The PDK used here is ASAP7 with modified .lib files: the timing, capacitance and power values were changed, while the .lef, .gds and wire RC files are unchanged. All results below are for the modified .lib, and differ from what the original PDK gives.

**config.mk**
```make
export PLATFORM = asap7
export DESIGN_NAME = rtr_inject_sched
export DESIGN_NICKNAME = d
export VERILOG_FILES = /design/src/rtl/rtr_inject_sched_pkg.sv /design/src/rtl/rtr_inject_sched_rr_arb.sv /design/src/rtl/rtr_inject_sched.sv
export SDC_FILE = /design/constraint.sdc
export NUM_CORES = 1
export LEC_CHECK = 0
export ABC_AREA = 0
export ABC_CLOCK_PERIOD_IN_PS = 1340
export BUFFER_PORTS_ARGS = -buffer_cell BUFx2_ASAP7_75t_R
export CELL_PAD_IN_SITES_DETAIL_PLACEMENT = 1
export CELL_PAD_IN_SITES_GLOBAL_PLACEMENT = 1
export CORE_UTILIZATION = 38
export CORNER = WC
export DETAILED_ROUTE_END_ITERATION = 10
export PLACE_DENSITY_LB_ADDON = 0.1
export SLEW_MARGIN = 0
export SYNTH_ARGS = -nofsm -noshare
export SYNTH_HDL_FRONTEND = slang
export SYNTH_HIERARCHICAL = 1
export SYNTH_MINIMUM_KEEP_SIZE = 0
export SYNTH_SLANG_ARGS = --single-unit
export WC_NLDM_LIB_FILES = /design/modified/asap7sc7p5t_AO_RVT_SS_nldm_211120.lib /design/modified/asap7sc7p5t_INVBUF_RVT_SS_nldm_220122.lib /design/modified/asap7sc7p5t_OA_RVT_SS_nldm_211120.lib /design/modified/asap7sc7p5t_SIMPLE_RVT_SS_nldm_211120.lib /design/modified/asap7sc7p5t_SEQ_RVT_SS_nldm_220123.lib
```
**constraint.sdc**
```tcl
# times in ps, capacitances in fF
create_clock -name clk -period 1340 [get_ports clk]
set_input_delay 201 -clock clk [delete_from_list [all_inputs] [get_ports clk]]
set_output_delay 201 -clock clk [all_outputs]
set_load 1 [all_outputs]
```
**src/rtl/rtr_inject_sched_pkg.sv**
```systemverilog
// Shared types and width helpers for the injection scheduler.
// Optional feature macro: RTR_INJECT_SCHED_CREDIT_BYPASS_EN (same-cycle credit bypass).
package rtr_inject_sched_pkg;

    typedef enum logic {
        LockIdle,
        LockLocked
    } lock_state_e;

    // Index width for n items; never collapses to zero bits.
    function automatic int unsigned idx_width(input int unsigned n);
        return (n > 1) ? $clog2(n) : 1;
    endfunction

    // Owner index width, sized from the number of requesters.
    function automatic int unsigned owner_idx_width(input int unsigned num_requesters);
        return idx_width(num_requesters);
    endfunction

    // Counter must hold 0..depth inclusive.
    function automatic int unsigned credit_width(input int unsigned depth);
        return $clog2(depth + 1);
    endfunction

endpackage

```
**src/rtl/rtr_inject_sched_rr_arb.sv**
```systemverilog
// Round-robin arbiter: one-hot grant, pointer moves past the winner only on a grant.
module rtr_inject_sched_rr_arb
    import rtr_inject_sched_pkg::*;
#(
    parameter int unsigned num_req = 4,
    localparam int unsigned IdxW = idx_width(num_req)
) (
    input  logic               clk_i,
    input  logic               rst_ni,
    input  logic [num_req-1:0] req_i,
    output logic [num_req-1:0] gnt_o,
    output logic               gnt_valid_o,
    output logic [IdxW-1:0]    gnt_idx_o
);

    logic [IdxW-1:0] ptr_q, ptr_d;

    always_comb begin
        int unsigned cand;
        cand        = 0;
        gnt_o       = '0;
        gnt_valid_o = 1'b0;
        gnt_idx_o   = '0;
        for (int unsigned i = 0; i < num_req; i++) begin
            cand = (32'(ptr_q) + i) % num_req;
            if (!gnt_valid_o && req_i[cand]) begin
                gnt_valid_o = 1'b1;
                gnt_idx_o   = IdxW'(cand);
            end
        end
        if (gnt_valid_o) begin
            gnt_o[gnt_idx_o] = 1'b1;
        end
    end

    always_comb begin
        ptr_d = ptr_q;
        if (gnt_valid_o) begin
            ptr_d = (gnt_idx_o == IdxW'(num_req - 1)) ? '0 : gnt_idx_o + IdxW'(1);
        end
    end

    always_ff @(posedge clk_i or negedge rst_ni) begin
        if (!rst_ni) begin
            ptr_q <= '0;
        end else begin
            ptr_q <= ptr_d;
        end
    end

endmodule

```
**src/rtl/rtr_inject_sched.sv**
```systemverilog
// Injection scheduler: shares one router injection port across sources with per-VC
// wormhole locks and credits. Macro RTR_INJECT_SCHED_CREDIT_BYPASS_EN enables credit bypass.
module rtr_inject_sched
    import rtr_inject_sched_pkg::*;
#(
    parameter int unsigned num_requesters  = 4,
    parameter int unsigned num_vcs         = 2,
    parameter int unsigned buffer_size     = 8,
    parameter int unsigned flit_data_width = 64,
    localparam int unsigned vc_idx_width   = idx_width(num_vcs)
) (
    input  logic                                       clk,
    input  logic                                       reset,
    input  logic [num_requesters-1:0]                  req_valid,
    input  logic [num_requesters-1:0]                  req_head,
    input  logic [num_requesters-1:0]                  req_tail,
    input  logic [num_requesters*vc_idx_width-1:0]     req_vc,
    input  logic [num_requesters*flit_data_width-1:0]  req_data,
    output logic [num_requesters-1:0]                  req_ready,
    output logic                                       flit_valid,
    output logic                                       flit_head,
    output logic                                       flit_tail,
    output logic [vc_idx_width-1:0]                    flit_vc,
    output logic [flit_data_width-1:0]                 flit_data,
    input  logic                                       credit_valid,
    input  logic [vc_idx_width-1:0]                    credit_vc,
    output logic                                       error
);

    localparam int unsigned OwnerW  = owner_idx_width(num_requesters);
    localparam int unsigned CreditW = credit_width(buffer_size);
    localparam logic [CreditW-1:0] CreditMax = CreditW'(buffer_size);

    logic [num_vcs-1:0]              has_credit;
    logic [num_vcs-1:0]              locked;
    logic [num_vcs-1:0][OwnerW-1:0]  owner;
    logic [num_vcs-1:0]              vc_gnt;
    logic [num_vcs-1:0]              ret_full;

    logic [num_requesters-1:0] eligible;
    logic [num_requesters-1:0] proto_err;
    logic                      gnt_valid;
    logic [OwnerW-1:0]         gnt_idx;

    logic                       flit_valid_q, flit_valid_d;
    logic                       flit_head_q, flit_head_d;
    logic                       flit_tail_q, flit_tail_d;
    logic [vc_idx_width-1:0]    flit_vc_q, flit_vc_d;
    logic [flit_data_width-1:0] flit_data_q, flit_data_d;
    logic                       error_q, error_d;

    // Eligibility and protocol checks; each source targets exactly one VC.
    always_comb begin
        logic [vc_idx_width-1:0] vc;
        logic                    own;
        logic                    idle;
        vc        = '0;
        own       = 1'b0;
        idle      = 1'b0;
        eligible  = '0;
        proto_err = '0;
        for (int r = 0; r < num_requesters; r++) begin
            vc   = req_vc[r*vc_idx_width +: vc_idx_width];
            own  = locked[vc] && (owner[vc] == OwnerW'(r));
            idle = !locked[vc];
            if (req_valid[r]) begin
                if (req_head[r] == own) begin
                    proto_err[r] = 1'b1;
                end
                if (has_credit[vc] && ((idle && req_head[r]) || (own && !req_head[r]))) begin
                    eligible[r] = 1'b1;
                end
            end
        end
    end

    rtr_inject_sched_rr_arb #(
        .num_req (num_requesters)
    ) u_arb (
        .clk_i       (clk),
        .rst_ni      (reset),
        .req_i       (eligible),
        .gnt_o       (req_ready),
        .gnt_valid_o (gnt_valid),
        .gnt_idx_o   (gnt_idx)
    );

    // Grant is one-hot, so an OR-style mux selects the winning flit.
    always_comb begin
        flit_valid_d = gnt_valid;
        flit_head_d  = 1'b0;
        flit_tail_d  = 1'b0;
        flit_vc_d    = '0;
        flit_data_d  = '0;
        for (int r = 0; r < num_requesters; r++) begin
            if (req_ready[r]) begin
                flit_head_d = req_head[r];
                flit_tail_d = req_tail[r];
                flit_vc_d   = req_vc[r*vc_idx_width +: vc_idx_width];
                flit_data_d = req_data[r*flit_data_width +: flit_data_width];
            end
        end
    end

    for (genvar v = 0; v < num_vcs; v++) begin : g_vc
        logic [CreditW-1:0] credit_q, credit_d;
        lock_state_e        lock_q, lock_d;
        logic [OwnerW-1:0]  owner_q, owner_d;
        logic               ret;

        assign ret         = credit_valid && (credit_vc == vc_idx_width'(v));
        assign ret_full[v] = ret && (credit_q == CreditMax);
        assign vc_gnt[v]   = gnt_valid && (flit_vc_d == vc_idx_width'(v));
        assign locked[v]   = (lock_q == LockLocked);
        assign owner[v]    = owner_q;
`ifdef RTR_INJECT_SCHED_CREDIT_BYPASS_EN
        assign has_credit[v] = (credit_q != '0) || ret;
`else
        assign has_credit[v] = (credit_q != '0);
`endif

        always_comb begin
            credit_d = credit_q;
            if (vc_gnt[v] && !ret) begin
                credit_d = credit_q - CreditW'(1);
            end else if (ret && !vc_gnt[v] && !ret_full[v]) begin
                credit_d = credit_q + CreditW'(1);
            end
        end

        // Head+tail packets pass through without taking the lock.
        always_comb begin
            lock_d  = lock_q;
            owner_d = owner_q;
            if (vc_gnt[v]) begin
                if (lock_q == LockIdle && flit_head_d && !flit_tail_d) begin
                    lock_d  = LockLocked;
                    owner_d = gnt_idx;
                end else if (lock_q == LockLocked && flit_tail_d) begin
                    lock_d = LockIdle;
                end
            end
        end

        always_ff @(posedge clk or negedge reset) begin
            if (!reset) begin
                credit_q <= CreditMax;
                lock_q   <= LockIdle;
                owner_q  <= '0;
            end else begin
                credit_q <= credit_d;
                lock_q   <= lock_d;
                owner_q  <= owner_d;
            end
        end
    end

    assign error_d = error_q || (|proto_err) || (|ret_full);

    always_ff @(posedge clk or negedge reset) begin
        if (!reset) begin
            flit_valid_q <= 1'b0;
            flit_head_q  <= 1'b0;
            flit_tail_q  <= 1'b0;
            flit_vc_q    <= '0;
            flit_data_q  <= '0;
            error_q      <= 1'b0;
        end else begin
            flit_valid_q <= flit_valid_d;
            flit_head_q  <= flit_head_d;
            flit_tail_q  <= flit_tail_d;
            flit_vc_q    <= flit_vc_d;
            flit_data_q  <= flit_data_d;
            error_q      <= error_d;
        end
    end

    assign flit_valid = flit_valid_q;
    assign flit_head  = flit_head_q;
    assign flit_tail  = flit_tail_q;
    assign flit_vc    = flit_vc_q;
    assign flit_data  = flit_data_q;
    assign error      = error_q;

endmodule

```
**asap7_excerpts/config.mk**
```make
# Some lines of asap7/config.mk
# A value set with ?= is a default, which the design's own settings replace.
export DONT_USE_CELLS          = *x1p*_ASAP7* *xp*_ASAP7*
export DONT_USE_CELLS          += SDF* ICG*
export PLACE_DENSITY ?= 0.60
export MIN_ROUTING_LAYER       ?= M2
export MIN_CLK_ROUTING_LAYER   ?= M4
export MAX_ROUTING_LAYER       ?= M7
```
**asap7_excerpts/tech.lef**
```lef
# Some lines of asap7/lef/asap7_tech_1x_201209.lef
LAYER M2
  TYPE ROUTING ;
  DIRECTION HORIZONTAL ;
  WIDTH 0.018 ;
  PITCH 0.045 0.036 ;
END M2
LAYER M3
  TYPE ROUTING ;
  DIRECTION VERTICAL ;
  PITCH 0.036 ;
  WIDTH 0.018 ;
END M3
LAYER M4
  TYPE ROUTING ;
  DIRECTION HORIZONTAL ;
  PITCH 0.048 ;
  WIDTH 0.024 ;
END M4
LAYER M5
  TYPE ROUTING ;
  DIRECTION VERTICAL ;
  PITCH 0.048 ;
  WIDTH 0.024 ;
END M5
LAYER M6
  TYPE ROUTING ;
  DIRECTION HORIZONTAL ;
  PITCH 0.064 ;
  WIDTH 0.032 ;
END M6
LAYER M7
  TYPE ROUTING ;
  DIRECTION VERTICAL ;
  PITCH 0.064 ;
  WIDTH 0.032 ;
  TYPE ROUTING ;
  DIRECTION VERTICAL ;
END M7
# Some lines of asap7/lef/asap7sc7p5t_28_R_1x_220121a.lef
SITE asap7sc7p5t
  CLASS CORE ;
  SIZE 0.054 BY 0.270 ;
END asap7sc7p5t
```
**asap7_excerpts/setRC.tcl**
```tcl
# Some lines of asap7/setRC.tcl
# Resistance in kohm and capacitance in fF, per um of wire. Final timing uses extracted values instead.
set_layer_rc -layer M2 -resistance 4.62311E-02 -capacitance 1.84542E-01
set_layer_rc -layer M3 -resistance 3.63251E-02 -capacitance 1.53955E-01
set_layer_rc -layer M4 -resistance 2.03083E-02 -capacitance 1.89434E-01
set_layer_rc -layer M5 -resistance 1.93005E-02 -capacitance 1.71593E-01
set_layer_rc -layer M6 -resistance 1.18619E-02 -capacitance 1.76146E-01
set_layer_rc -layer M7 -resistance 1.25311E-02 -capacitance 1.47030E-01
set_wire_rc -signal -resistance 3.23151E-02 -capacitance 1.73323E-01
set_wire_rc -clock -resistance 5.13971E-02 -capacitance 1.44549E-01
```
**asap7_excerpts/modified/cells.lib**
```liberty
/* Modified .lib (not the original ASAP7 values) */
/* Excerpt of the modified library that the flow read. It holds, for a selection of cell families,
   the type with the most total area after synthesis of run 1. It also covers part of the worst
   setup path after layout of run 1. Some of that path's arcs have their delay table, with only the
   index points near the path's slews and loads. Where several tables fit an arc's edges, the
   slowest sets its delay; tables that set no delay on this path are left out. Further tables are
   examples, with their first few index points only. Units and nominal conditions, the same in each
   file, are given once. Everything else is left out. */
/* /design/modified/asap7sc7p5t_AO_RVT_SS_nldm_211120.lib (modified) */
library (asap7sc7p5t_AO_RVT_SS_nldm_211120) {
  delay_model : table_lookup;
  capacitive_load_unit (1,ff);
  leakage_power_unit : "1pW";
  time_unit : "1ps";
  voltage_unit : "1V";
  nom_voltage : 0.63;
  lu_table_template (delay_template_7x7_x1) {
    variable_1 : input_net_transition;
    variable_2 : total_output_net_capacitance;
  }
  power_lut_template (power_template_7x7_x1) {
    variable_1 : input_transition_time;
    variable_2 : total_output_net_capacitance;
  }
  cell (AO221x1_ASAP7_75t_R) {
    area : 0.1458;
    leakage_power () {
      value : 3198.46;
    }
    pin (Y) {
      direction : output;
      function : "(A1 * A2) + (B1 * B2) + (C)";
      timing () {
        related_pin : "C";
        timing_sense : positive_unate;
        timing_type : combinational;
        when : "(A1 * !A2 * B1 * !B2)";
        cell_fall (delay_template_7x7_x1) {
          index_1 ("20, 40, 80");
          index_2 ("0.72, 1.44");
          values ( \
            "58.4963, 65.2662", \
            "63.9237, 70.6824", \
            "73.6536, 80.6482" \
          );
        }
      }
      internal_power () {
        related_pin : "C";
        when : "(!A1 * !A2 * !B1 * !B2)";
        rise_power (power_template_7x7_x1) {
          index_1 ("5, 10");
          index_2 ("0.72, 1.44, 2.88");
          values ( \
            "0.0490406, 0.0507327, 0.0522492", \
            "0.0482618, 0.049996, 0.0515696" \
          );
        }
      }
    }
    pin (A1) {
      direction : input;
      capacitance : 0.358467;
      rise_capacitance : 0.356142;
      fall_capacitance : 0.358467;
    }
    pin (A2) {
      direction : input;
      capacitance : 0.331828;
      rise_capacitance : 0.331082;
      fall_capacitance : 0.331828;
    }
    pin (B1) {
      direction : input;
      capacitance : 0.396598;
      rise_capacitance : 0.396507;
      fall_capacitance : 0.396598;
    }
    pin (B2) {
      direction : input;
      capacitance : 0.36987;
      rise_capacitance : 0.36987;
      fall_capacitance : 0.366515;
    }
    pin (C) {
      direction : input;
      capacitance : 0.367274;
      rise_capacitance : 0.363838;
      fall_capacitance : 0.367274;
    }
  }
}
/* /design/modified/asap7sc7p5t_INVBUF_RVT_SS_nldm_220122.lib (modified) */
library (asap7sc7p5t_INVBUF_RVT_SS_nldm_211120) {
  lu_table_template (delay_template_7x7_x1) {
    variable_1 : input_net_transition;
    variable_2 : total_output_net_capacitance;
  }
  cell (BUFx2_ASAP7_75t_R) {
    area : 0.0729;
    leakage_power () {
      value : 5280.52;
    }
    pin (Y) {
      direction : output;
      function : "A";
      timing () {
        related_pin : "A";
        timing_sense : positive_unate;
        timing_type : combinational;
        cell_rise (delay_template_7x7_x1) {
          index_1 ("5, 10, 20");
          index_2 ("2.88, 5.76, 11.52");
          values ( \
            "29.7048, 39.3654, 58.0474", \
            "31.6256, 41.1868, 59.9505", \
            "35.1704, 44.8399, 63.53" \
          );
        }
      }
    }
    pin (A) {
      direction : input;
      capacitance : 0.44572;
      rise_capacitance : 0.44572;
      fall_capacitance : 0.44561;
    }
  }
  cell (INVx1_ASAP7_75t_R) {
    area : 0.04374;
    leakage_power () {
      value : 1499.17;
    }
    pin (Y) {
      direction : output;
      function : "!A";
      timing () {
        related_pin : "A";
        timing_sense : negative_unate;
        timing_type : combinational;
        cell_fall (delay_template_7x7_x1) {
          index_1 ("20, 40, 80, 160");
          index_2 ("0.72, 1.44, 2.88");
          values ( \
            "10.657, 13.8106, 19.407", \
            "14.3703, 18.8268, 25.5394", \
            "19.3797, 25.8039, 35.2222", \
            "26.225, 35.0958, 48.0739" \
          );
        }
      }
    }
    pin (A) {
      direction : input;
      capacitance : 0.567191;
      rise_capacitance : 0.567191;
      fall_capacitance : 0.56655;
    }
  }
}
/* /design/modified/asap7sc7p5t_OA_RVT_SS_nldm_211120.lib (modified) */
library (asap7sc7p5t_OA_RVT_SS_nldm_211120) {
  lu_table_template (delay_template_7x7_x1) {
    variable_1 : input_net_transition;
    variable_2 : total_output_net_capacitance;
  }
  power_lut_template (power_template_7x7_x1) {
    variable_1 : input_transition_time;
    variable_2 : total_output_net_capacitance;
  }
  cell (OA211x2_ASAP7_75t_R) {
    area : 0.11664;
    leakage_power () {
      value : 4489.44;
    }
    pin (Y) {
      direction : output;
      function : "(A1 * B * C) + (A2 * B * C)";
      timing () {
        related_pin : "A2";
        timing_sense : positive_unate;
        timing_type : combinational;
        cell_rise (delay_template_7x7_x1) {
          index_1 ("40, 80");
          index_2 ("1.44, 2.88");
          values ( \
            "39.2149, 44.51", \
            "47.8367, 53.2458" \
          );
        }
      }
      internal_power () {
        related_pin : "C";
        when : "(!A1 * A2 * B)";
        rise_power (power_template_7x7_x1) {
          index_1 ("5, 10, 20");
          index_2 ("1.44, 2.88, 5.76");
          values ( \
            "0.0922906, 0.0947091, 0.0981478", \
            "0.0918566, 0.0942822, 0.097753", \
            "0.0910925, 0.0937107, 0.0971328" \
          );
        }
      }
    }
    pin (A1) {
      direction : input;
      capacitance : 0.447993;
      rise_capacitance : 0.445553;
      fall_capacitance : 0.447993;
    }
    pin (A2) {
      direction : input;
      capacitance : 0.476589;
      rise_capacitance : 0.476589;
      fall_capacitance : 0.476143;
    }
    pin (B) {
      direction : input;
      capacitance : 0.361293;
      rise_capacitance : 0.361293;
      fall_capacitance : 0.356336;
    }
    pin (C) {
      direction : input;
      capacitance : 0.371404;
      rise_capacitance : 0.371404;
      fall_capacitance : 0.364586;
    }
  }
}
/* /design/modified/asap7sc7p5t_SIMPLE_RVT_SS_nldm_211120.lib (modified) */
library (asap7sc7p5t_SIMPLE_RVT_SS_nldm_211120) {
  lu_table_template (delay_template_7x7_x1) {
    variable_1 : input_net_transition;
    variable_2 : total_output_net_capacitance;
  }
  cell (AND2x2_ASAP7_75t_R) {
    area : 0.08748;
    leakage_power () {
      value : 5826.83;
    }
    pin (Y) {
      direction : output;
      function : "(A * B)";
      timing () {
        related_pin : "A";
        timing_sense : positive_unate;
        timing_type : combinational;
        cell_fall (delay_template_7x7_x1) {
          index_1 ("5, 10, 20, 40");
          index_2 ("1.44, 2.88, 5.76");
          values ( \
            "22.9096, 26.5548, 32.7309", \
            "24.1477, 27.7978, 33.9716", \
            "26.8757, 30.5344, 36.7091", \
            "32.5798, 36.2248, 42.4237" \
          );
        }
      }
    }
    pin (A) {
      direction : input;
      capacitance : 0.528045;
      rise_capacitance : 0.528045;
      fall_capacitance : 0.515842;
    }
    pin (B) {
      direction : input;
      capacitance : 0.578658;
      rise_capacitance : 0.578068;
      fall_capacitance : 0.578658;
    }
  }
  cell (FAx1_ASAP7_75t_R) {
    area : 0.20412;
    leakage_power () {
      value : 4914.66;
    }
    pin (CON) {
      direction : output;
      function : "(!A * !B) + (!A * !CI) + (!B * !CI)";
      timing () {
        related_pin : "CI";
        timing_sense : negative_unate;
        timing_type : combinational;
        when : "(!A * B)";
        cell_rise (delay_template_7x7_x1) {
          index_1 ("10, 20");
          index_2 ("0.72, 1.44, 2.88");
          values ( \
            "29.0169, 38.4384, 56.8158", \
            "31.6928, 41.1212, 59.5909" \
          );
        }
      }
    }
    pin (SN) {
      direction : output;
      function : "(A * B * !CI) + (A * !B * CI) + (!A * B * CI) + (!A * !B * !CI)";
    }
    pin (A) {
      direction : input;
      capacitance : 1.63098;
      rise_capacitance : 1.63098;
      fall_capacitance : 1.62778;
    }
    pin (B) {
      direction : input;
      capacitance : 1.78458;
      rise_capacitance : 1.78359;
      fall_capacitance : 1.78458;
    }
    pin (CI) {
      direction : input;
      capacitance : 1.35422;
      rise_capacitance : 1.34975;
      fall_capacitance : 1.35422;
    }
  }
  cell (NAND2x1_ASAP7_75t_R) {
    area : 0.08748;
    leakage_power () {
      value : 1509.45;
    }
    pin (Y) {
      direction : output;
      function : "(!A) + (!B)";
      timing () {
        related_pin : "B";
        timing_sense : negative_unate;
        timing_type : combinational;
        cell_rise (delay_template_7x7_x1) {
          index_1 ("10, 20, 40, 80");
          index_2 ("0.72, 1.44, 2.88, 5.76");
          values ( \
            "17.3118, 23.4525, 35.17, 58.2109", \
            "21.7595, 27.6764, 39.515, 62.6913", \
            "28.6508, 36.4407, 48.6359, 71.7071", \
            "38.1586, 48.7471, 65.2556, 90.2525" \
          );
        }
      }
    }
    pin (A) {
      direction : input;
      capacitance : 0.924899;
      rise_capacitance : 0.924899;
      fall_capacitance : 0.89242;
    }
    pin (B) {
      direction : input;
      capacitance : 0.924444;
      rise_capacitance : 0.924352;
      fall_capacitance : 0.924444;
    }
  }
  cell (NOR2x1_ASAP7_75t_R) {
    area : 0.08748;
    leakage_power () {
      value : 1974.69;
    }
    pin (Y) {
      direction : output;
      function : "(!A * !B)";
    }
    pin (A) {
      direction : input;
      capacitance : 1.16585;
      rise_capacitance : 1.13223;
      fall_capacitance : 1.16585;
    }
    pin (B) {
      direction : input;
      capacitance : 1.18501;
      rise_capacitance : 1.18501;
      fall_capacitance : 1.18287;
    }
  }
  cell (NOR3x1_ASAP7_75t_R) {
    area : 0.16038;
    pin (Y) {
      direction : output;
      function : "(!A * !B * !C)";
      timing () {
        related_pin : "C";
        timing_sense : negative_unate;
        timing_type : combinational;
        cell_fall (delay_template_7x7_x1) {
          index_1 ("20, 40");
          index_2 ("5.76, 11.52, 23.04");
          values ( \
            "51.3789, 82.4217, 143.834", \
            "59.4008, 90.6626, 152.248" \
          );
        }
      }
    }
    pin (A) {
      direction : input;
      capacitance : 1.53345;
      rise_capacitance : 1.53345;
      fall_capacitance : 1.52762;
    }
    pin (B) {
      direction : input;
      capacitance : 1.48645;
      rise_capacitance : 1.44188;
      fall_capacitance : 1.48645;
    }
    pin (C) {
      direction : input;
      capacitance : 1.4305;
      rise_capacitance : 1.37721;
      fall_capacitance : 1.4305;
    }
  }
  cell (OR4x1_ASAP7_75t_R) {
    area : 0.10206;
    leakage_power () {
      value : 2448.09;
    }
    pin (Y) {
      direction : output;
      function : "(A) + (B) + (C) + (D)";
      timing () {
        related_pin : "B";
        timing_sense : positive_unate;
        timing_type : combinational;
        cell_fall (delay_template_7x7_x1) {
          index_1 ("10, 20, 40, 80");
          index_2 ("0.72, 1.44");
          values ( \
            "63.7182, 71.111", \
            "65.8079, 73.2073", \
            "70.4882, 77.8733", \
            "79.6245, 87.1841" \
          );
        }
      }
    }
    pin (A) {
      direction : input;
      capacitance : 0.559528;
      rise_capacitance : 0.559528;
      fall_capacitance : 0.556682;
    }
    pin (B) {
      direction : input;
      capacitance : 0.514979;
      rise_capacitance : 0.508516;
      fall_capacitance : 0.514979;
    }
    pin (C) {
      direction : input;
      capacitance : 0.510912;
      rise_capacitance : 0.502926;
      fall_capacitance : 0.510912;
    }
    pin (D) {
      direction : input;
      capacitance : 0.530195;
      rise_capacitance : 0.520444;
      fall_capacitance : 0.530195;
    }
  }
  cell (TIEHIx1_ASAP7_75t_R) {
    area : 0.04374;
    leakage_power () {
      value : 3.205;
    }
    pin (H) {
      direction : output;
      function : "1";
    }
  }
  cell (XNOR2x2_ASAP7_75t_R) {
    area : 0.16038;
    leakage_power () {
      value : 5018.34;
    }
    pin (Y) {
      direction : output;
      function : "(A * B) + (!A * !B)";
      timing () {
        related_pin : "B";
        timing_sense : negative_unate;
        timing_type : combinational;
        when : "!A";
        cell_rise (delay_template_7x7_x1) {
          index_1 ("20, 40, 80");
          index_2 ("1.44, 2.88");
          values ( \
            "38.3603, 42.6484", \
            "42.9723, 47.2678", \
            "49.3742, 53.6574" \
          );
        }
      }
    }
    pin (A) {
      direction : input;
      capacitance : 0.893169;
      rise_capacitance : 0.892363;
      fall_capacitance : 0.893169;
    }
    pin (B) {
      direction : input;
      capacitance : 0.850203;
      rise_capacitance : 0.850203;
      fall_capacitance : 0.765912;
    }
  }
}
/* /design/modified/asap7sc7p5t_SEQ_RVT_SS_nldm_220123.lib (modified) */
library (asap7sc7p5t_SEQ_RVT_SS_nldm_220123) {
  lu_table_template (delay_template_7x7) {
    variable_1 : input_net_transition;
    variable_2 : total_output_net_capacitance;
  }
  power_lut_template (passive_power_template_7x1) {
    variable_1 : input_transition_time;
  }
  cell (DFFASRHQNx1_ASAP7_75t_R) {
    area : 0.37908;
    leakage_power () {
      value : 7207.9;
    }
    pin (QN) {
      direction : output;
      function : "IQN";
      timing () {
        related_pin : "CLK";
        timing_sense : non_unate;
        timing_type : rising_edge;
        cell_rise (delay_template_7x7) {
          index_1 ("5, 10");
          index_2 ("0.72, 1.44");
          values ( \
            "51.2795, 56.8085", \
            "52.5321, 58.071" \
          );
        }
      }
    }
    pin (CLK) {
      direction : input;
      capacitance : 0.455681;
      rise_capacitance : 0.455681;
      fall_capacitance : 0.455066;
      internal_power () {
        when : "(!D * !RESETN * !SETN * !QN)";
        rise_power (passive_power_template_7x1) {
          index_1 ("5, 10");
          values ( \
            "0.216513, 0.21491" \
          );
        }
      }
    }
    pin (D) {
      direction : input;
      capacitance : 0.554202;
      rise_capacitance : 0.554202;
      fall_capacitance : 0.547778;
    }
    pin (RESETN) {
      direction : input;
      capacitance : 0.739226;
      rise_capacitance : 0.739226;
      fall_capacitance : 0.736119;
    }
    pin (SETN) {
      direction : input;
      capacitance : 1.07773;
      rise_capacitance : 1.07773;
      fall_capacitance : 1.0772;
    }
    ff (IQN,IQNN) {
      clear : "!SETN";
      clocked_on : "CLK";
      next_state : "!D";
      preset : "!RESETN";
    }
  }
}
```
(results with the modified .lib)
# == Yosys cells after proc, flatten, opt, wreduce, memory -nomap -nowiden ==
# Cells that the tools add are included.
# Widths: inputs -> output; s select.
# totals
reg_bits,85
out_inout_bits,73
# op_classes
addsub,8
n_lt_le_gt_ge,10
eq_ne,10
muxes,84
bitwise,4
n_reduce_logical,75
# ops
cell,count
$mux 64,4
$mux 1,57
$logic_and 1x1->1,38
$mux 2,13
$mux 4,5
$logic_not 1->1,18
$lt 2x3->1 const B,5
$add 4x1->4 const B,2
$bmux 1 s2,4
$eq 4x4->1 const B,2
$lt 1x2->1 const B,4
$reduce_and 2->1,4
$reduce_bool 2->1,4
$reduce_bool 4->1,2
$sub 4x1->4 const B,2
$eq 2x2->1 const B,3
$logic_or 1x1->1,6
$add 2x1->2 const B,2
$add 2x2->2 const B,2
$eq 1x1->1,4
$not 1->1,4
$reduce_or 4->1,1
$demux 1 s2,1
$eq 2x1->1 const B,1
3 further kinds,3

# == Longest topological paths before layout ==
# Gate-level depths: netlist of run 1.
# depth
word_depth,37
ltp_mapped,23
mapped_depth_nobuf,17

# == Hierarchy ==
# The synthesis of run 1 kept the hierarchy.
# by_module_without_submodules
module,instances,cells_per_inst,area_per_inst_um2,seq_area_each_um2
rtr_inject_sched,1,613,80.686,31.464
rtr_inject_sched_rr_arb,1,44,5.103,0.758

# == Worst setup path after synthesis of run 1 ==
# Ideal clock, no wire load.
# synth_path
path_type,input-to-reg
start,in req_vc[3]
end,reg g_vc[1].credit_q[2]
t_arrival_ps,951.6
path_slack_ps,365.7
cell_stages,22
cell_sequence,BUFx2 > INVx1 > OR4x1 > NAND2x1 > OA211x2 > OA211x2 > BUFx2 > NOR2x2 > AO21x1 > AO32x1 > BUFx3 > BUFx6f > NOR2x1 > OA211x2 > BUFx4f > NOR3x1 > AND2x2 > FAx1 > INVx1 > AND2x2 > AO21x1 > XNOR2x2
# synth_between
elab_cells_between_ends,54
cone_classes,order compare: 2; eq/ne: 1; mux: 32; reduce/logical: 19
# synth_lines
element,line,text
from (decl),rtr_inject_sched.sv:17,"input logic [num_requesters*vc_idx_width-1:0] req_vc,"
$mux 2 (not written as such) (2 in a row),rtr_inject_sched.sv:64,own = locked[vc] && (owner[vc] == OwnerW'(r));
$eq 2x2->1,rtr_inject_sched.sv:64,
$logic_and 1x1->1,rtr_inject_sched.sv:64,
$logic_and 1x1->1,rtr_inject_sched.sv:70,if (has_credit[vc] && ((idle && req_head[r]) || (own && !req_head[r]))) begin
$logic_or 1x1->1,rtr_inject_sched.sv:70,
$logic_and 1x1->1 *,rtr_inject_sched.sv:70,
$mux 1 *,rtr_inject_sched.sv:70,
$mux 1 *,rtr_inject_sched.sv:66,if (req_valid[r]) begin
named net eligible[3],rtr_inject_sched.sv:40,logic [num_requesters-1:0] eligible;
(+15 left out),n/a,
$demux 1 s2,rtr_inject_sched_rr_arb.sv:32,gnt_o[gnt_idx_o] = 1'b1;
$mux 4 *,rtr_inject_sched_rr_arb.sv:31,if (gnt_valid_o) begin
named net req_ready[2],rtr_inject_sched.sv:19,"output logic [num_requesters-1:0] req_ready,"
$mux 1 * (2 in a row),rtr_inject_sched.sv:96,if (req_ready[r]) begin
$logic_and 1x1->1 *,rtr_inject_sched.sv:113,assign vc_gnt[v] = gnt_valid && (flit_vc_d == vc_idx_width'(v));
$logic_not 1->1,rtr_inject_sched.sv:126,end else if (ret && !vc_gnt[v] && !ret_full[v]) begin
$logic_and 1x1->1 (2 in a row),rtr_inject_sched.sv:126,
$reduce_bool 2->1 (no line),n/a,
to (signal assigned),rtr_inject_sched.sv:147,credit_q <= CreditMax;
to (signal assigned),rtr_inject_sched.sv:151,credit_q <= credit_d;
to (decl),rtr_inject_sched.sv:106,"logic [CreditW-1:0] credit_q, credit_d;"
# The timed path passes the listed nets; every way through them passes the cells marked *. The select of a mux whose other input is x is not followed.
# A chain may end at the register's enable or synchronous reset.

# == Final worst setup path of run 1 ==
# layout_path
start,in req_vc[3]
end,reg g_vc[1].credit_q[2]
# layout_between
elab_chain_cells,35
elab_cells_between_ends,54
cone_classes,order compare: 2; eq/ne: 1; mux: 32; reduce/logical: 19
# layout_rtl
element,line
$mux 2 (not written as such) (2 in a row),rtr_inject_sched.sv:64
$eq 2x2->1,rtr_inject_sched.sv:64
$logic_and 1x1->1,rtr_inject_sched.sv:64
$logic_and 1x1->1,rtr_inject_sched.sv:70
$logic_or 1x1->1,rtr_inject_sched.sv:70
$logic_and 1x1->1,rtr_inject_sched.sv:70
$mux 1,rtr_inject_sched.sv:70
$mux 1,rtr_inject_sched.sv:66
(+14 left out),n/a
$mux 1 (not written as such),rtr_inject_sched_rr_arb.sv:32
$demux 1 s2,rtr_inject_sched_rr_arb.sv:32
$mux 4,rtr_inject_sched_rr_arb.sv:31
$mux 1 (4 in a row),rtr_inject_sched.sv:96
$logic_and 1x1->1 *,rtr_inject_sched.sv:113
$logic_not 1->1,rtr_inject_sched.sv:126
$logic_and 1x1->1 (2 in a row),rtr_inject_sched.sv:126
$reduce_bool 2->1 (no line),n/a
# Every way passes the cells marked *; elsewhere a longest branch is shown, timed or not. The select of a mux whose other input is x is not followed.

# == Use of the excerpt's cells after synthesis of run 1 ==
# synth_cell_usage
cell,count,total_area_um2
DFFASRHQNx1,85,32.222
AO221x1,67,9.769
OA211x2,80,9.331
BUFx2,112,8.165
INVx1,105,4.593
NAND2x1,26,2.274
XNOR2x2,10,1.604
OR4x1,8,0.816
AND2x2,9,0.787
NOR2x1,6,0.525
FAx1,2,0.408
NOR3x1,1,0.160
TIEHIx1,2,0.087
other types (25),144,15.047
total,657,85.789

# == Worst setup path after layout of run 1, arc by arc ==
# With extracted wires. A load is pins plus wire; the timer also models wire resistance, so a delay can differ from the table's value at that load.
# layout_launch
path_type,input-to-reg
input_arrival_ps,201.0
# layout_path_arcs
cell,arc,edge_in_out,wire_delay_in_ps,input_slew_ps,load_fF,cell_delay_ps,out_arrival_ps
BUFx2,A to Y,rise to rise,0.0,0.1,5.10,35.0,236.1
INVx1,A to Y,rise to fall,0.8,43.5,1.63,20.3,257.1
OR4x1,B to Y,fall to fall,0.1,21.6,1.02,69.2,326.5
NAND2x1,B to Y,fall to rise,0.1,31.6,1.64,34.4,360.9
OA211x2,A2 to Y,rise to rise,0.1,44.7,0.54,36.9,398.0
OA211x2,C to Y,rise to rise,0.1,13.3,5.41,46.6,444.7
INVx1,A to Y,rise to fall,1.0,42.7,2.49,24.2,469.9
AO221x1,C to Y,fall to fall,0.2,27.7,1.15,64.6,534.7
INVx2,A to Y,fall to rise,0.1,30.2,31.20,81.6,616.4
BUFx3,A to Y,rise to rise,22.2,206.3,16.91,95.7,734.3
AO21x1,A2 to Y,rise to rise,7.1,96.4,1.43,60.8,802.2
NOR3x1,C to Y,rise to fall,0.1,35.4,5.86,57.8,860.1
AND2x2,B to Y,fall to fall,0.5,85.7,2.00,42.4,902.9
FAx1,CI to CON,fall to rise,0.2,16.1,1.20,36.9,940.0
INVx1,A to Y,rise to fall,0.1,65.0,0.72,17.5,957.6
AND2x2,A to Y,fall to fall,0.1,18.0,0.48,23.9,981.6
AO21x1,B to Y,fall to fall,0.0,9.5,0.86,40.7,1022.3
XNOR2x2,B to Y,fall to rise,0.1,20.7,0.63,36.1,1058.4
# layout_capture
t_arrival_ps,1058.5
required_time_ps,1408.8
path_slack_ps,350.3

(results with the modified .lib)
==> results.ini, run 1 <==
[clock_tree]
hold_buffers = 0
cts.path.max_buffers = 2
numCtsBuffers = 9
cts_tree = built
cts_setup_buffers = 0
clock-root-buffer = BUFx4
cts.sinks = 85
cts_resized = 0
htree_num_levels = 3
path_clk_slew_ps = 38
clock_latency_ps = 96

[cells_and_area]
multi_input_area_um2 = 38.6
final-instance-count-excl-fill = 1095
layout_commonest_cell = BUFx2
fin_nets = 1258
fill_cells = 1657
antennaDiodeCount = 0
finalCoreUtilization = 0.497
regArea_um2 = 32.2
syn_to_final_growth_pct = 28.7
layout_common_cells = BUFx2 (347), INVx1 (103), DFFASRHQNx1 (85), TIEHIx1 (85), OA211x2 (80)
fin_area_um2 = 110
drive_gt1_frac = 0.494

[pwr]
ir_drop_v = 0.000690
switchingPower_uw = 123
powerDensity_mw_per_mm2 = 2820
power_uw = 311
leakagePower_nw = 2400
clkPwrFrac = 0.116
swShare = 0.396
intPower_uw = 185
power_frac_seq = 0.352
combPwrFrac = 0.533

[drt]
ant_nets = 0
drt_iter0_drc = 280
m4_length_um = 329
routed.top_layer = M5
wl_m3_um = 1180
vias = 7590
wl_per_cell_um = 2.45
drcViolationCount = 0
wl_m2_um = 920
avgViaCountPerCell = 6.93
wirelength_um = 2680
first_pass_iters = 4

[timing]
fmax_mhz = 1010
relSlewSlack = 0.247
whs_ps = 79.5
finalSetupViolations = 0
setup_slack_ps = 350
finClkSkew_ps = 9.42
drv_slew = 0
rsz0062_at_grt = no
hold_violations = 0
worst_pin_slew_ps = 241
tns_ps = 0
finalCritPeriodShare = 0.739
period_needed_ps = 990

[placement]
dp_worst_setup_slack_ps = 271
dp.cells = 1079
place_area_um2 = 109
hpwl_um = 2130
portBuffers = 348
gp_congestion = 0.568

[yosys]
netlist_instances = 657
synth_flop_cell = DFFASRHQNx1
yosys.area_share.xor_xnor = 0.0187
ys_async_sr_fraction = 1.00
synth-simple-area-share = 0.0833
syn_area_um2 = 85.8
ys_types = 38
synth_comb_area_leader = compound AO/OA/AOI/OAI gates
seq_area_frac_synth = 0.376
yosys_register_bits = 85
synth-compound-area-share = 0.343
synth-adder-area-share = 0.00476
ys_warn_count = 33
syn_area_per_cell_um2 = 0.131

[run]
drv_cap = 0

[grt]
grt_pass1_wl_um = 3920
grtUsageTotal = 0.108
grt_max_degree = 74
overflow = 0
grt_pass1_vias = 7282

[setup_path]
path_class = in2reg
rr_worst_depth = 17
cpMostUsedCell = INVx1
endpoint_kind = flip-flop
cp-start-kind = input port
critPathSlowestCell = BUFx3
crit_chain = BUFx2 -> INVx1 -> OR4x1 -> NAND2x1 -> OA211x2 -> OA211x2 -> INVx1 -> AO221x1 -> INVx2 -> BUFx3 -> AO21x1 -> NOR3x1 -> AND2x2 -> FAx1 -> INVx1 -> AND2x2 -> AO21x1 -> XNOR2x2
critPathArrivalTime_ps = 1058
crit_fanout = 47
critPathMaxStageDelay_ps = 96
worstPathRequired_ps = 1409
ff2ff_setup_slack_ps = 370

[outcome]
status = completed

[floorplan]
dieHeight_um = 17.0
chipWidth_um = 17.0
num_io_pins = 349
dieArea_um2 = 290
initial_core_util = 0.386
core_area_um2 = 222
rows = 55

[hold_path]
hold_path_depth = 1
hold_path_class = reg2reg

==> final cells by class <==
class | count | share of cell area
multi-input combinational | 337 | 0.350
clock inverter | 4 | 0.00330
timing repair buffer | 356 | 0.237
clock buffer | 12 | 0.0129
sequential | 85 | 0.292
tie | 85 | 0.0337
tap | 110 | 0.0291
inverter | 106 | 0.0424
==> path summary, 6_finish.rpt <==
check | start | to
max in group asynchronous | reset | flit_data[23]
worst min-delay path | g_vc[1].owner_q[0] | g_vc[1].owner_q[0]
worst min register to register | g_vc[1].owner_q[0] | g_vc[1].owner_q[0]
min in group asynchronous | reset | g_vc[0].credit_q[1]
worst max register to register | g_vc[1].lock_q | g_vc[1].credit_q[2]
worst max-delay path | req_vc[3] | g_vc[1].credit_q[2]
==> logic make-up after synthesis <==
| logic type | count (synthesis) |
|---|---|
| compound gates | 251 |
| buf+inv | 233 |
| flops | 85 |
| simple gates | 74 |
| xor+xnor | 10 |
| fa+ha+maj | 2 |
| other cells | 2 |
==> power by group through the flow <==
stage               Combinational [mW]  Clock [mW]  Sequential [mW]
floorplan                        0.152           0            0.106
global placement                 0.167           0            0.111
detailed placement               0.167           0            0.111
CTS                              0.167      0.0370            0.110
global route                     0.177      0.0388            0.111
finish                           0.166      0.0360            0.109
==> routing by layer <==
layer,track usage,up-vias
M4,0.0436,236
M3,0.206,553
M5,0.0504,0
M1,-,2820
M2,0.235,3981
M7,0,-
M6,0,0
==> state kept, by name (all words and copies together) (netlist names) <==
register,count
flit_vc,1
error,1
flit_head,1
flit_data,64
flit_valid,1
flit_tail,1
u_arb/ptr_q,2
g_vc.owner_q,4
g_vc.lock_q,2
g_vc.credit_q,8
==> cells in the mapped netlist, drive strengths merged, types with 3 or more instances <==
cell	instances	share of area
AO22	3	0.0046
AND3	8	0.0082
AOI21	6	0.0082
DFFASRHQN	85	0.38
NOR2	7	0.0078
OA211	80	0.11
AND2	9	0.0092
NAND2	27	0.028
BUF	127	0.12
XNOR2	10	0.019
OR2	3	0.0031
AOI211	3	0.0061
AO21	76	0.077
OR4	8	0.0095
OA21	5	0.0059
OAI21	3	0.0041
OR3	5	0.0051
AO221	67	0.11
AO32	3	0.0041
INV	106	0.054
==> worst max-delay path, delay by kind of cell <==
kind	cells	cell delay, ps
buf+inv	6	274
compound gates	5	250
simple gates	5	228
fa+ha+maj	1	37
xor+xnor	1	36
No activity file was read; power rests on OpenSTA's default activity.
==> run 2, diff against run 1 <==
--- a/config.mk
+++ b/config.mk
@@ -6,11 +6,11 @@
 export NUM_CORES = 1
 export LEC_CHECK = 0
 export ABC_AREA = 0
-export ABC_CLOCK_PERIOD_IN_PS = 1340
+export ABC_CLOCK_PERIOD_IN_PS = 920
 export BUFFER_PORTS_ARGS = -buffer_cell BUFx2_ASAP7_75t_R
 export CELL_PAD_IN_SITES_DETAIL_PLACEMENT = 1
 export CELL_PAD_IN_SITES_GLOBAL_PLACEMENT = 1
-export CORE_UTILIZATION = 38
+export CORE_UTILIZATION = 35
 export CORNER = WC
 export DETAILED_ROUTE_END_ITERATION = 10
 export PLACE_DENSITY_LB_ADDON = 0.1
==> constraint.sdc (replaced) <==
# times in ps, capacitances in fF
create_clock -name clk -period 920 [get_ports clk]
set_input_delay 138 -clock clk [delete_from_list [all_inputs] [get_ports clk]]
set_output_delay 138 -clock clk [all_outputs]
set_load 1 [all_outputs]
(results with the modified .lib)
==> run 2 against run 1 <==
Net effect:
- critical path type is now reg2out
- largest cell class unchanged
- clock power up 60%
- wire length grew 2.2%
- power grew 48%
- sequential power increased by 46%
- worst hold slack worse by 23 ps
==> results.ini, run 2 (synthesis results as in run 1) <==
[outcome]
status = completed

[clock_tree]
hold_buffers = 0  ; unchanged
cts_tree = built
numCtsBuffers = 9  ; unchanged
cts_resized = 0  ; unchanged
path_clk_slew_ps = 42  ; +4 ps
clock-root-buffer = BUFx4
cts.sinks = 85  ; unchanged
clock_latency_ps = 94  ; about the same
cts_setup_buffers = 0  ; unchanged
cts.path.max_buffers = 2  ; unchanged
htree_num_levels = 3  ; unchanged

[pwr]
power_frac_seq = 0.346  ; -0.006
leakagePower_nw = 2470  ; +3.0%
intPower_uw = 277  ; +50%
combPwrFrac = 0.529  ; -0.004
powerDensity_mw_per_mm2 = 4120  ; +46%
swShare = 0.391  ; -0.00546
switchingPower_uw = 179  ; +46%
ir_drop_v = 0.00117  ; +70%
clkPwrFrac = 0.125  ; +0.009

[setup_path]
cp-endpoint = req_ready[2]
crit_start = g_vc[1].lock_q
r2r-end = g_vc[0].credit_q[2]
critPathArrivalTime_ps = 709  ; -349 ps
ff2ff_setup_slack_ps = 92  ; -278 ps
path_class = reg2out
crit_fanout = 32  ; -32%
timing.rr.start = g_vc[1].lock_q
endpoint_kind = output port
rr_worst_depth = 15  ; -2
cp-start-kind = flip-flop
worstPathRequired_ps = 782  ; -627 ps

[timing]
tns_ps = 0  ; unchanged
relSlewSlack = 0.260  ; +0.0124
finClkSkew_ps = 7.69  ; -1.73 ps
hold_violations = 0  ; unchanged
period_needed_ps = 847
fmax_mhz = 1180
drv_slew = 0  ; unchanged
finalSetupViolations = 0  ; unchanged
worst_pin_slew_ps = 237  ; -3.96 ps
rsz0062_at_grt = no
finalCritPeriodShare = 0.921
setup_slack_ps = 72.7  ; -278 ps

[grt]
overflow = 0  ; unchanged
grt_pass1_vias = 7284  ; +0.027%
grtUsageTotal = 0.103  ; -0.00566
grt_max_degree = 74  ; unchanged
grt_pass1_wl_um = 3950  ; +0.79%

[cells_and_area]
layout_common_cells = BUFx2 (347), INVx1 (103), DFFASRHQNx1 (85), TIEHIx1 (85), OA211x2 (80)
syn_to_final_growth_pct = 29.9
final-instance-count-excl-fill = 1105  ; +0.91%
layout_commonest_cell = BUFx2
finalCoreUtilization = 0.464  ; -0.0329
fin_area_um2 = 111  ; +0.96%
drive_gt1_frac = 0.497  ; +0.00306
fin_nets = 1265  ; +0.56%
antennaDiodeCount = 0  ; unchanged
largest_register_ffs = 64  ; unchanged

[drt]
drcViolationCount = 0  ; unchanged
m4_length_um = 355  ; +7.9%
wl_per_cell_um = 2.48  ; +1.3%
first_pass_iters = 4  ; unchanged
wl_m2_um = 909  ; -1.2%
wirelength_um = 2740  ; +2.2%
wl_m3_um = 1200  ; +2.0%
vias = 7698  ; +1.4%
ant_nets = 0  ; unchanged
drt_iter0_drc = 285  ; +1.8%
avgViaCountPerCell = 6.97  ; +0.51%

[floorplan]
core_area_um2 = 240  ; +8.1%
rows = 57  ; +3.6%
chipWidth_um = 17.7  ; +3.7%
initial_core_util = 0.357  ; -0.0290
num_io_pins = 349  ; unchanged
dieHeight_um = 17.7  ; +3.7%
dieArea_um2 = 312  ; +7.5%

[placement]
dp.cells = 1090  ; +1.0%
portBuffers = 348  ; unchanged
hpwl_um = 2210  ; +3.6%
dp_worst_setup_slack_ps = 28.2  ; -243 ps
place_area_um2 = 109  ; +0.72%
gp_congestion = 0.553  ; -2.5%

[run]
drv_cap = 0  ; unchanged

[hold_path]
hold_path_class = in2async

==> run 2: cell types whose count changed in the layout (fill, tap and decap cells not counted), sizes merged <==
| cell | change |
|---|---|
| BUF | +8 |
| INV | -2 |
==> run 2: worst max-delay path, cell delays in order, from the launching register on <==
cell         delay [ps]
DFFASRHQNx1         112
OR4x1                85
NAND2x1              32
OA211x2              36
OA211x2              56
NOR2x2               34
AO21x1               43
AO32x2               91
BUFx3                66
BUFx2                51
==> run 2: through the flow <==
| stage | total power, mW | hold slack [ps] |
|---|---|---|
| global placement | 0.406 | 76.3 |
| finish | 0.459 | 56.8 |
| global route | 0.482 | 48.8 |
| CTS | 0.464 | 53.2 |
| floorplan | 0.374 | 68.2 |
| detailed placement | 0.407 | 77.2 |
==> run 2: power by group through the flow <==
stage,clock network [mW],logic (mW),registers (mW)
2_1_floorplan,0,0.220,0.154
3_3_place_gp,0,0.244,0.161
3_5_place_dp,0,0.245,0.162
4_1_cts,0.0588,0.246,0.159
5_1_grt,0.0617,0.259,0.161
6_report,0.0575,0.243,0.159
==> run 2: routing by layer <==
| layer | GRT usage | share of wire |
|---|---|---|
| M4 | 0.0451 | 0.13 |
| M7 | 0 | 0 |
| M6 | 0 | 0 |
| M3 | 0.195 | 0.44 |
| M5 | 0.0520 | 0.10 |
| M2 | 0.216 | 0.33 |
==> run 2: worst min-delay path by stage <==
| stage | start | slack [ps] | end |
|---|---|---|---|
| after detailed placement | g_vc[1].owner_q[0] | 77 | g_vc[1].owner_q[0] |
| after CTS | reset | 53 | g_vc[0].credit_q[1] |
| after floorplan | g_vc[1].owner_q[0] | 68 | g_vc[1].owner_q[0] |
| final | reset | 57 | g_vc[0].credit_q[0] |
| after global placement | g_vc[1].owner_q[1] | 76 | g_vc[1].owner_q[1] |
| after global routing | reset | 49 | g_vc[0].credit_q[0] |
==> run 2: final cells by class <==
cell class,count,area [um^2]
Inverter,106,4.68
Multi-Input combinational cell,337,38.6
Clock buffer,13,1.85
Sequential cell,85,32.2
Tap cell,114,3.32
Timing Repair Buffer,363,26.8
Fill cell,1761,129
Clock inverter,2,0.219
Tie cell,85,3.72
==> run 3, diff against run 2 <==
--- a/config.mk
+++ b/config.mk
@@ -10,11 +10,12 @@
 export BUFFER_PORTS_ARGS = -buffer_cell BUFx2_ASAP7_75t_R
 export CELL_PAD_IN_SITES_DETAIL_PLACEMENT = 1
 export CELL_PAD_IN_SITES_GLOBAL_PLACEMENT = 1
+export CORE_MARGIN = 3
 export CORE_UTILIZATION = 35
 export CORNER = WC
 export DETAILED_ROUTE_END_ITERATION = 10
 export PLACE_DENSITY_LB_ADDON = 0.1
-export SLEW_MARGIN = 0
+export SLEW_MARGIN = 20
 export SYNTH_ARGS = -nofsm -noshare
 export SYNTH_HDL_FRONTEND = slang
 export SYNTH_HIERARCHICAL = 1
(results with the modified .lib)
==> run 3 against run 2 <==
Net effect:
- flip-flop and latch count stayed put
- combinational power about the same
- clock skew is 0.15 ps lower
- non-clock buffer count rose by 1
- critical path depth increased by 6
==> results.ini, run 3 (synthesis results as in run 1) <==
[cells_and_area]
fill_cells = 1740  ; -1.2%
largest_register_ffs = 64  ; unchanged
syn_to_final_growth_pct = 30.2
layout_commonest_cell = BUFx2
layout_common_cells = BUFx2 (347), INVx1 (103), DFFASRHQNx1 (85), TIEHIx1 (85), OA211x2 (80)
drive_gt1_frac = 0.498  ; +0.00101
fin_nets = 1266  ; +0.079%
antennaDiodeCount = 0  ; unchanged
regArea_um2 = 32.2  ; unchanged
final-instance-count-excl-fill = 1107  ; +0.18%
multi_input_area_um2 = 38.6  ; unchanged

[timing]
hold_violations = 0  ; unchanged
worst_pin_slew_ps = 210  ; -27.0 ps
rsz0062_at_grt = no
period_needed_ps = 840  ; -6.96 ps
drv_slew = 0  ; unchanged
tns_ps = 0  ; unchanged
fmax_mhz = 1190  ; +0.83%
finalCritPeriodShare = 0.913  ; -0.00757
finClkSkew_ps = 7.54  ; -0.151 ps
setup_slack_ps = 79.6  ; +6.96 ps
relSlewSlack = 0.344  ; +0.0844
finalSetupViolations = 0  ; unchanged

[drt]
vias = 7767  ; +0.90%
ant_nets = 0  ; unchanged
drt_iter0_drc = 257  ; -9.8%
avgViaCountPerCell = 7.02  ; +0.71%
wl_m3_um = 1380  ; +15%
drcViolationCount = 0  ; unchanged
m4_length_um = 576  ; +62%
wl_per_cell_um = 3.17  ; +28%
first_pass_iters = 4  ; unchanged
wirelength_um = 3510  ; +28%
wl_m2_um = 1040  ; +14%

[grt]
overflow = 0  ; unchanged
grt_max_degree = 67  ; -9.5%
grtUsageTotal = 0.0857  ; -0.0169
grt_pass1_wl_um = 4790  ; +21%
grt_pass1_vias = 7323  ; +0.54%

[placement]
hpwl_um = 2960  ; +34%
gp_congestion = 0.535  ; -3.3%
dp.cells = 1091  ; +0.092%
portBuffers = 348  ; unchanged
dp_worst_setup_slack_ps = 23.9  ; -4.27 ps

[clock_tree]
clock_latency_ps = 94  ; about the same
clock-root-buffer = BUFx4
cts_resized = 0  ; unchanged
cts_tree = built
cts_setup_buffers = 0  ; unchanged
path_clk_slew_ps = 42  ; about the same
cts.sinks = 85  ; unchanged
hold_buffers = 0  ; unchanged
cts.path.max_buffers = 2  ; unchanged
htree_num_levels = 3  ; unchanged
numCtsBuffers = 9  ; unchanged

[pwr]
powerDensity_mw_per_mm2 = 4150  ; +0.73%
power_uw = 463  ; +0.94%
leakagePower_nw = 2500  ; +0.84%
ir_drop_v = 0.00113  ; -3.7%

[setup_path]
crit_chain = OR4x1 -> NAND2x1 -> OA211x2 -> OA211x2 -> NOR2x2 -> AO21x1 -> AO32x2 -> NOR2x1 -> OA211x2 -> OA31x2 -> AND2x2 -> FAx1 -> AND2x2 -> AO32x1 -> XNOR2x2
cpMostUsedCell = OA211x2
path_delay_family = compound AO/OA/AOI/OAI gates
worstPathRequired_ps = 996  ; +214 ps
critPathMaxStageDelay_ps = 115  ; +3 ps
cp-start-kind = flip-flop
endpoint_kind = flip-flop
critPathSlowestCell = DFFASRHQNx1
crit_fanout = 12  ; -63%
critPathBufInv = 0  ; -2
path_class = reg2reg
critPathArrivalTime_ps = 916  ; +207 ps

[floorplan]
dieArea_um2 = 469  ; +50%
chipWidth_um = 21.7  ; +23%
initial_core_util = 0.357  ; unchanged
dieHeight_um = 21.7  ; +23%
num_io_pins = 349  ; unchanged
core_area_um2 = 240  ; unchanged
rows = 57  ; unchanged

[run]
drv_cap = 0  ; unchanged

[hold_path]
hold_path_class = in2async

[outcome]
status = completed

[run 3: layer usage]
layer | track usage | vias to the layer above
M1 | - | 2836
M2 | 0.146 | 4103
M3 | 0.149 | 545
M4 | 0.0656 | 279
M5 | 0.0680 | 4
M6 | 0 | 0
M7 | 0 | -
[run 3: final timing paths]
path                       slack (ps)  cells after the start                  end               start
min in group clk                   81                      1   g_vc[1].owner_q[1]  g_vc[1].owner_q[1]
min reg2reg                        81                      1   g_vc[1].owner_q[1]  g_vc[1].owner_q[1]
max reg2reg                        80                     15  g_vc[0].credit_q[2]      g_vc[1].lock_q
max in group asynchronous         598                      2  g_vc[1].credit_q[3]               reset
max                                80                     15  g_vc[0].credit_q[2]      g_vc[1].lock_q
min                                78                      1        flit_data[34]               reset
[run 3: worst register-to-register path: stages, from the launching register on]
cell and delay (ps):
DFFASRHQNx1 115, OR4x1 89, NAND2x1 33, OA211x2 36
OA211x2 55, NOR2x2 36, AO21x1 44, AO32x2 94
NOR2x1 32, OA211x2 52, OA31x2 50, AND2x2 33
FAx1 32, AND2x2 32, AO32x1 55, XNOR2x2 37
[run 3: cell type report]
type | instances | share of cell area
Multi-Input combinational cell | 337 | 0.346
Clock inverter | 2 | 0.00183
Tie cell | 85 | 0.0333
Sequential cell | 85 | 0.289
Inverter | 106 | 0.0419
Tap cell | 114 | 0.0298
Clock buffer | 14 | 0.0175
Timing Repair Buffer | 364 | 0.242
[run 3: where the power goes]
group / leakage (nW) / switching [mW] / total (mW) / internal [mW]
sequential: 348 / 0.0218 / 0.160 / 0.137
combinational: 2040 / 0.129 / 0.245 / 0.114
clock: 109 / 0.0308 / 0.0586 / 0.0277
[run 3: metrics by stage]
stage / hold slack [ps] / util / instance area [um^2]
global placement: 78.7 / 0.456 / 110
finish: 78.4 / 0.465 / 112
detailed placement: 79.6 / 0.456 / 110
floorplan: 68.2 / - / 89.4
CTS: 76.6 / 0.465 / 112
global route: 72.3 / 0.465 / 112
